File: config.mk
export PLATFORM = ihp-sg13g2
export DESIGN_NAME = gate_test_sequencer_flat
export DESIGN_NICKNAME = d
export VERILOG_FILES = /design/src/rtl/gate_test_sequencer_if.sv /design/src/rtl/gate_test_sequencer.sv /design/src/flat_wrapper.sv
export SDC_FILE = /design/constraint.sdc
export NUM_CORES = 1
export LEC_CHECK = 0
export BUFFER_PORTS_ARGS = -buffer_cell sg13g2_buf_2
export CAP_MARGIN = 30
export CORE_MARGIN = 20
export CORE_UTILIZATION = 55
export DETAILED_ROUTE_END_ITERATION = 16
export PLACE_DENSITY = 0.81
export SETUP_SLACK_MARGIN = 0.1
export SKIP_LAST_GASP = 1
export SLEW_MARGIN = 20
export SYNTH_ARGS = -nofsm -noshare
export SYNTH_HDL_FRONTEND = slang
export SYNTH_SLANG_ARGS = --single-unit
export TNS_END_PERCENT = 100
File: constraint.sdc
create_clock -name clk -period 1.4 [get_ports clk]
set_input_delay 0.28 -clock clk [delete_from_list [all_inputs] [get_ports clk]]
set_output_delay 0.28 -clock clk [all_outputs]
set_load 0.05 [all_outputs]
File: src/rtl/gate_test_sequencer_if.sv
// Bundle between the quad-AND test sequencer and its host/fixture: start request,
// gate stimulus/response and pass/fail result with first-failure capture.
interface gate_test_sequencer_if;
  logic       start;
  logic [3:0] A;
  logic [3:0] B;
  logic [3:0] Y;
  logic       busy;
  logic       done;
  logic       pass;
  logic       fail;
  logic [1:0] err_gate;
  logic [1:0] err_vec;
  logic [3:0] err_y;

  modport master (
    output start, Y,
    input  A, B, busy, done, pass, fail, err_gate, err_vec, err_y
  );

  modport slave (
    input  start, Y,
    output A, B, busy, done, pass, fail, err_gate, err_vec, err_y
  );
endinterface

File: src/rtl/gate_test_sequencer.sv
// Walks a quad 2-input AND through four stimulus vectors, waits for the outputs
// to settle, and reports pass or the first failing gate/vector/response.
module gate_test_sequencer #(
  parameter int unsigned SETTLE_CYCLES = 3
) (
  input  logic                 clk,
  input  logic                 reset,
  gate_test_sequencer_if.slave bus
);
  localparam int unsigned S  = (SETTLE_CYCLES == 0) ? 1 : SETTLE_CYCLES;
  localparam int unsigned CW = (S > 1) ? $clog2(S) : 1;
  localparam logic [CW-1:0] CNT_RELOAD = CW'(S - 1);

  typedef enum logic [1:0] {IDLE, SETTLE, CHECK, DONE} state_e;

  // Gate g sees combination (v+g) mod 4, so neighbours always differ.
  function automatic logic [7:0] vec_pattern(input logic [1:0] v);
    logic [3:0] a, b;
    logic [1:0] c;
    for (int g = 0; g < 4; g++) begin
      c    = v + 2'(g);
      a[g] = c[1];
      b[g] = c[0];
    end
    return {a, b};
  endfunction

  state_e        state_q, state_d;
  logic [1:0]    vec_q, vec_d;
  logic [CW-1:0] cnt_q, cnt_d;
  logic [3:0]    a_q, a_d, b_q, b_d;
  logic          pass_q, pass_d, fail_q, fail_d;
  logic [1:0]    err_gate_q, err_gate_d, err_vec_q, err_vec_d;
  logic [3:0]    err_y_q, err_y_d;
  logic [3:0]    mism;
  logic [1:0]    first_bad;

  always_ff @(posedge clk) begin
    if (reset) begin
      state_q    <= IDLE;
      vec_q      <= '0;
      cnt_q      <= '0;
      a_q        <= '0;
      b_q        <= '0;
      pass_q     <= 1'b0;
      fail_q     <= 1'b0;
      err_gate_q <= '0;
      err_vec_q  <= '0;
      err_y_q    <= '0;
    end else begin
      state_q    <= state_d;
      vec_q      <= vec_d;
      cnt_q      <= cnt_d;
      a_q        <= a_d;
      b_q        <= b_d;
      pass_q     <= pass_d;
      fail_q     <= fail_d;
      err_gate_q <= err_gate_d;
      err_vec_q  <= err_vec_d;
      err_y_q    <= err_y_d;
    end
  end

  always_comb begin
    mism      = bus.Y ^ (a_q & b_q);
    first_bad = '0;
    for (int i = 3; i >= 0; i--) begin
      if (mism[i]) first_bad = 2'(i);
    end
  end

  always_comb begin
    state_d    = state_q;
    vec_d      = vec_q;
    cnt_d      = cnt_q;
    a_d        = a_q;
    b_d        = b_q;
    pass_d     = pass_q;
    fail_d     = fail_q;
    err_gate_d = err_gate_q;
    err_vec_d  = err_vec_q;
    err_y_d    = err_y_q;
    unique case (state_q)
      IDLE, DONE: begin
        if (bus.start) begin
          vec_d      = '0;
          {a_d, b_d} = vec_pattern(2'd0);
          cnt_d      = CNT_RELOAD;
          pass_d     = 1'b0;
          fail_d     = 1'b0;
          err_gate_d = '0;
          err_vec_d  = '0;
          err_y_d    = '0;
          state_d    = SETTLE;
        end
      end
      SETTLE: begin
        if (cnt_q == '0) state_d = CHECK;
        else             cnt_d   = cnt_q - CW'(1);
      end
      CHECK: begin
        if (|mism) begin
          fail_d     = 1'b1;
          err_gate_d = first_bad;
          err_vec_d  = vec_q;
          err_y_d    = bus.Y;
          state_d    = DONE;
        end else if (vec_q == 2'd3) begin
          pass_d  = 1'b1;
          state_d = DONE;
        end else begin
          vec_d      = vec_q + 2'd1;
          {a_d, b_d} = vec_pattern(vec_q + 2'd1);
          cnt_d      = CNT_RELOAD;
          state_d    = SETTLE;
        end
      end
      default: state_d = IDLE;
    endcase
  end

  assign bus.A        = a_q;
  assign bus.B        = b_q;
  assign bus.busy     = (state_q == SETTLE) || (state_q == CHECK);
  assign bus.pass     = pass_q;
  assign bus.fail     = fail_q;
  assign bus.done     = pass_q | fail_q;
  assign bus.err_gate = err_gate_q;
  assign bus.err_vec  = err_vec_q;
  assign bus.err_y    = err_y_q;
endmodule

File: src/flat_wrapper.sv
// flat-port wrapper written by rule: the top's interface ports become plain ports
module gate_test_sequencer_flat 
#(
  parameter int unsigned SETTLE_CYCLES = 3
)
  (clk, reset, bus_start, bus_Y, bus_A, bus_B, bus_busy, bus_done, bus_pass, bus_fail, bus_err_gate, bus_err_vec, bus_err_y);
  gate_test_sequencer_if bus_i ();
  input  logic clk;
  input  logic reset;
  input wire logic [$bits(bus_i.start)-1:0] bus_start;
  input wire logic [$bits(bus_i.Y)-1:0] bus_Y;
  output wire logic [$bits(bus_i.A)-1:0] bus_A;
  output wire logic [$bits(bus_i.B)-1:0] bus_B;
  output wire logic [$bits(bus_i.busy)-1:0] bus_busy;
  output wire logic [$bits(bus_i.done)-1:0] bus_done;
  output wire logic [$bits(bus_i.pass)-1:0] bus_pass;
  output wire logic [$bits(bus_i.fail)-1:0] bus_fail;
  output wire logic [$bits(bus_i.err_gate)-1:0] bus_err_gate;
  output wire logic [$bits(bus_i.err_vec)-1:0] bus_err_vec;
  output wire logic [$bits(bus_i.err_y)-1:0] bus_err_y;
  assign bus_i.start = bus_start;
  assign bus_i.Y = bus_Y;
  assign bus_A = bus_i.A;
  assign bus_B = bus_i.B;
  assign bus_busy = bus_i.busy;
  assign bus_done = bus_i.done;
  assign bus_pass = bus_i.pass;
  assign bus_fail = bus_i.fail;
  assign bus_err_gate = bus_i.err_gate;
  assign bus_err_vec = bus_i.err_vec;
  assign bus_err_y = bus_i.err_y;
  gate_test_sequencer #(.SETTLE_CYCLES(SETTLE_CYCLES)) u_core (.clk(clk), .reset(reset), .bus(bus_i));
endmodule
==> metrics.md <==
| Metric | Value |
|---|---|
| Metal2 wire length | around 2700 µm |
| Antenna viol nets, final | 0 |
| Mapped Cells | 145 |
| Die outline area | between 0.01 and 0.015 mm² |
| Rows | 16 |
| GP Congestion | ~0.48 |
| Max-fanout violation count | 0 |
| DRC Markers | 0 |
| Sequential power share | 63.6% |
| Fin. max-slew vios | 0 |
| Final WL | 4430 µm |
| CTS tree | done |
| Initial DRT Pass Iterations | 4 |
| Ports | 27 |
| Max capacitance violation total | 0 |
| Distinct cell type count after synthesis | 30 |
| WL/cell | 22.4 µm |
| Vias post-DR | between 1000 and 1500 |
| Die Ht | 103 µm |
| Unrepaired setup endpoints after global routing | true |
| Iter 0 DRT Violations | 60 |
| Placed Cells incl. Taps | 191 |
| Hold_sp | reset |
| Max_slew headroom | 91.9% |
| Startpoint types | register |
| Crit-path max FO | 5 |
| TritonCTS buffer count | 5 |
| Switch share | 26.0% |
| Placed Area | about 0.0026 mm² |
| Period utilization | between 90 and 100% |
| Initial antenna violation count | 0 |
| PwrDens | 513 mW/mm² |
| Finished Cell Area | about 0.0026 mm² |
| Element type at the critical path end | register |
| Required time of the critical path | roughly 1500 ps |
| Comb power frac | 22.5% |
| Synth Flop Type | dfrbpq_1 |
| Hold Vio Cnt, Final | 0 |
| Share of the yosys chip area belonging to registers | between 40 and 50% |
| Port bufs | 26 |
| Clock Latency Late Sink | roughly 190 ps |
| Synthesis Warnings | 1 |
| Initial Util | about 58% |
| Flops & latches, synth | 20 |
| Switching power | around 0.35 mW |
| WL Metal4 | roughly 130 µm |
| Root Driver | buf_2 |
| WHS Endpoint | u_core.bus.fail |
| Tapcells | 0 |
| Final setup fails | 0 |
| Htree depth | 2 |
| DP Wirelength | about 3600 µm |
| Setup slack, reg-to-reg | ~120 ps |
| Period minus WS final | around 1300 ps |
| Clock share of power | approximately 14% |
| Core area | ~0.0038 mm² |
| Status | finished clean |
| Clock slew at reported path FFs | approximately 60 ps |
| Post-CTS Hold Fix Bufs | 0 |
| Peak supply drop | 4.83 mV |
| Total GRT Usage | under 10% |
| Routed wl Metal3 | 1630 µm |
| Worst R2R End | u_core.bus.pass |
| Slew @ Worst Pin | between 200 and 250 ps |
| Arrival @ worst endpoint | 1360 ps |
| Skew final | between 7 and 8 ps |
| CTS sink count | 20 |
| Hold path depth | 2 |
| Layout cell share with drive strength beyond 1 | between 20 and 25% |
| Grt ovf | 0 |
| Die Span X | 103 µm |
| Vias per cell | approximately 5.7 |
| Finished Core Util | between 60% and 70% |
| Avg Cell Area, Syn | roughly 15 µm² |
| Number of global-route vias before repair | approximately 1100 |
| First-pass GRT wire length | about 7000 µm |
| Nets@finish | 207 |
| Clock Path Buffers | 2 |
| Antenna diode count | 0 |
| Fmax | 784 MHz |
| Largest net degree at the start of global routing | 9 |
| Pint | 1.00 mW |
| Start of the worst register-to-register path | u_core.bus.B[1] |
| Fill cells | 199 |
| Worst Hold Class | in -> reg |
| Static Leak | 83.6 nW |
| Setup CP Type | reg -> reg |
| R2R cell count | 6 |
| Mapped Area | about 0.0022 mm² |
| Synth-to-layout area growth | 18.9% |
| Layout Cells excl Fill | ~200 |
| Setup TNS | 0 ps |
==> worst max-delay path, cell delays in order, from the launching register on <==
cell      delay, ps
dfrbpq_1        240
nand2_1         140
xor2_1          160
buf_1           120
nand3_1         180
nor2_1          190
a21o_1          140
==> through the flow <==
stage          hold slack, ps  total power [mW]  worst slack, ps
6_report                  243              1.35              124
5_1_grt                   221              1.41             72.7
4_1_cts                   239              1.35              169
3_5_place_dp              293              1.17              173
3_3_place_gp              282              1.16              179
2_1_floorplan             310              1.10              147
==> how the worst max path moves through the flow <==
stage               slack (ps)                endpoint  depth (start not counted)             from
floorplan                  150         u_core.cnt_q[1]                          5  u_core.vec_q[0]
global placement           180     u_core.bus.err_y[2]                          6         bus_Y[0]
detailed placement         170  u_core.bus.err_gate[1]                          6         bus_Y[0]
CTS                        170  u_core.bus.err_gate[1]                          6  u_core.bus.A[0]
global route                70         u_core.bus.A[3]                          6  u_core.bus.B[1]
finish                     120         u_core.bus.pass                          6  u_core.bus.B[1]
==> synthesized netlist by cell type, types with 3 or more instances <==
master,count,area [µm²]
o21ai_1,14,127
buf_1,6,43.5
dfrbpq_1,20,980
nand3_1,7,63.5
a221oi_1,3,43.5
xnor2_1,6,87.1
nand2_1,7,50.8
inv_1,10,54.4
nor2b_1,8,72.6
or2_1,3,27.2
and2_1,3,27.2
nand2b_1,4,36.3
a21oi_1,14,127
mux2_1,3,54.4
nand2_2,3,32.7
nor2_1,11,79.8
xor2_1,4,58.1
==> flip-flops by register name, summed over array words and instances, names as in the netlist <==
name and cells:
u_core.bus.B 1, u_core.vec_q 1, u_core.state_q 2, u_core.cnt_q 2, u_core.bus.A 4, u_core.bus.pass 1
u_core.bus.err_gate 2, u_core.bus.err_y 4, u_core.bus.err_vec 2, u_core.bus.fail 1
==> cell families (layout without fill, tap and decap cells) <==
family                 count (synthesis)  count (layout)  share of synthesized area [%]
buffers and inverters                 18              52                           6.14
other                                  1              20                          0.328
AND/OR/NAND/NOR                       58              58                           24.7
AO/OA/AOI/OAI                         35              35                           15.6
multiplexers                           3               3                           2.46
flip-flops                            20              20                           44.2
XOR/XNOR                              10              10                           6.55
==> cell type report <==
cell class	count	area, µm²	area share (%)
inverter	10	54.4	2.07
multi-input combinational	106	1090	41.5
clock buffer	5	45.4	1.72
tie	20	145	5.51
sequential	20	980	37.2
timing repair buffer	37	318	12.1
==> power groups by stage <==
stage	logic, mW	clock network [mW]	registers (mW)
final	0.304	0.188	0.860
after global routing	0.331	0.213	0.864
after CTS	0.301	0.192	0.860
after detailed placement	0.300	0	0.873
after global placement	0.291	0	0.871
after floorplan	0.193	0	0.906
==> per-layer routing <==
metal,part of all wire [%],GRT usage (%),vias up
Metal5,0,0,-
Metal4,2.9,0,0
Metal3,37,7.64,29
Metal2,60,17.5,510
Metal1,-,-,597
==> cells in the final DEF (no fill, tap or decap), types with 4 or more instances in the layout <==
cell type,n
xnor2_1,6
nor2_1,11
o21ai_1,14
buf_2,32
nand3_1,7
xor2_1,4
nor2b_1,8
buf_1,10
nand2b_1,4
dfrbpq_1,20
inv_1,10
tiehi,20
nand2_1,7
a21oi_1,14
==> what timing repair did <==
action,CTS,global route
setup endpoints to repair,0,9
setup buffers,0,2
resized for setup,0,1
No activity file was read; power rests on OpenSTA's default activity.
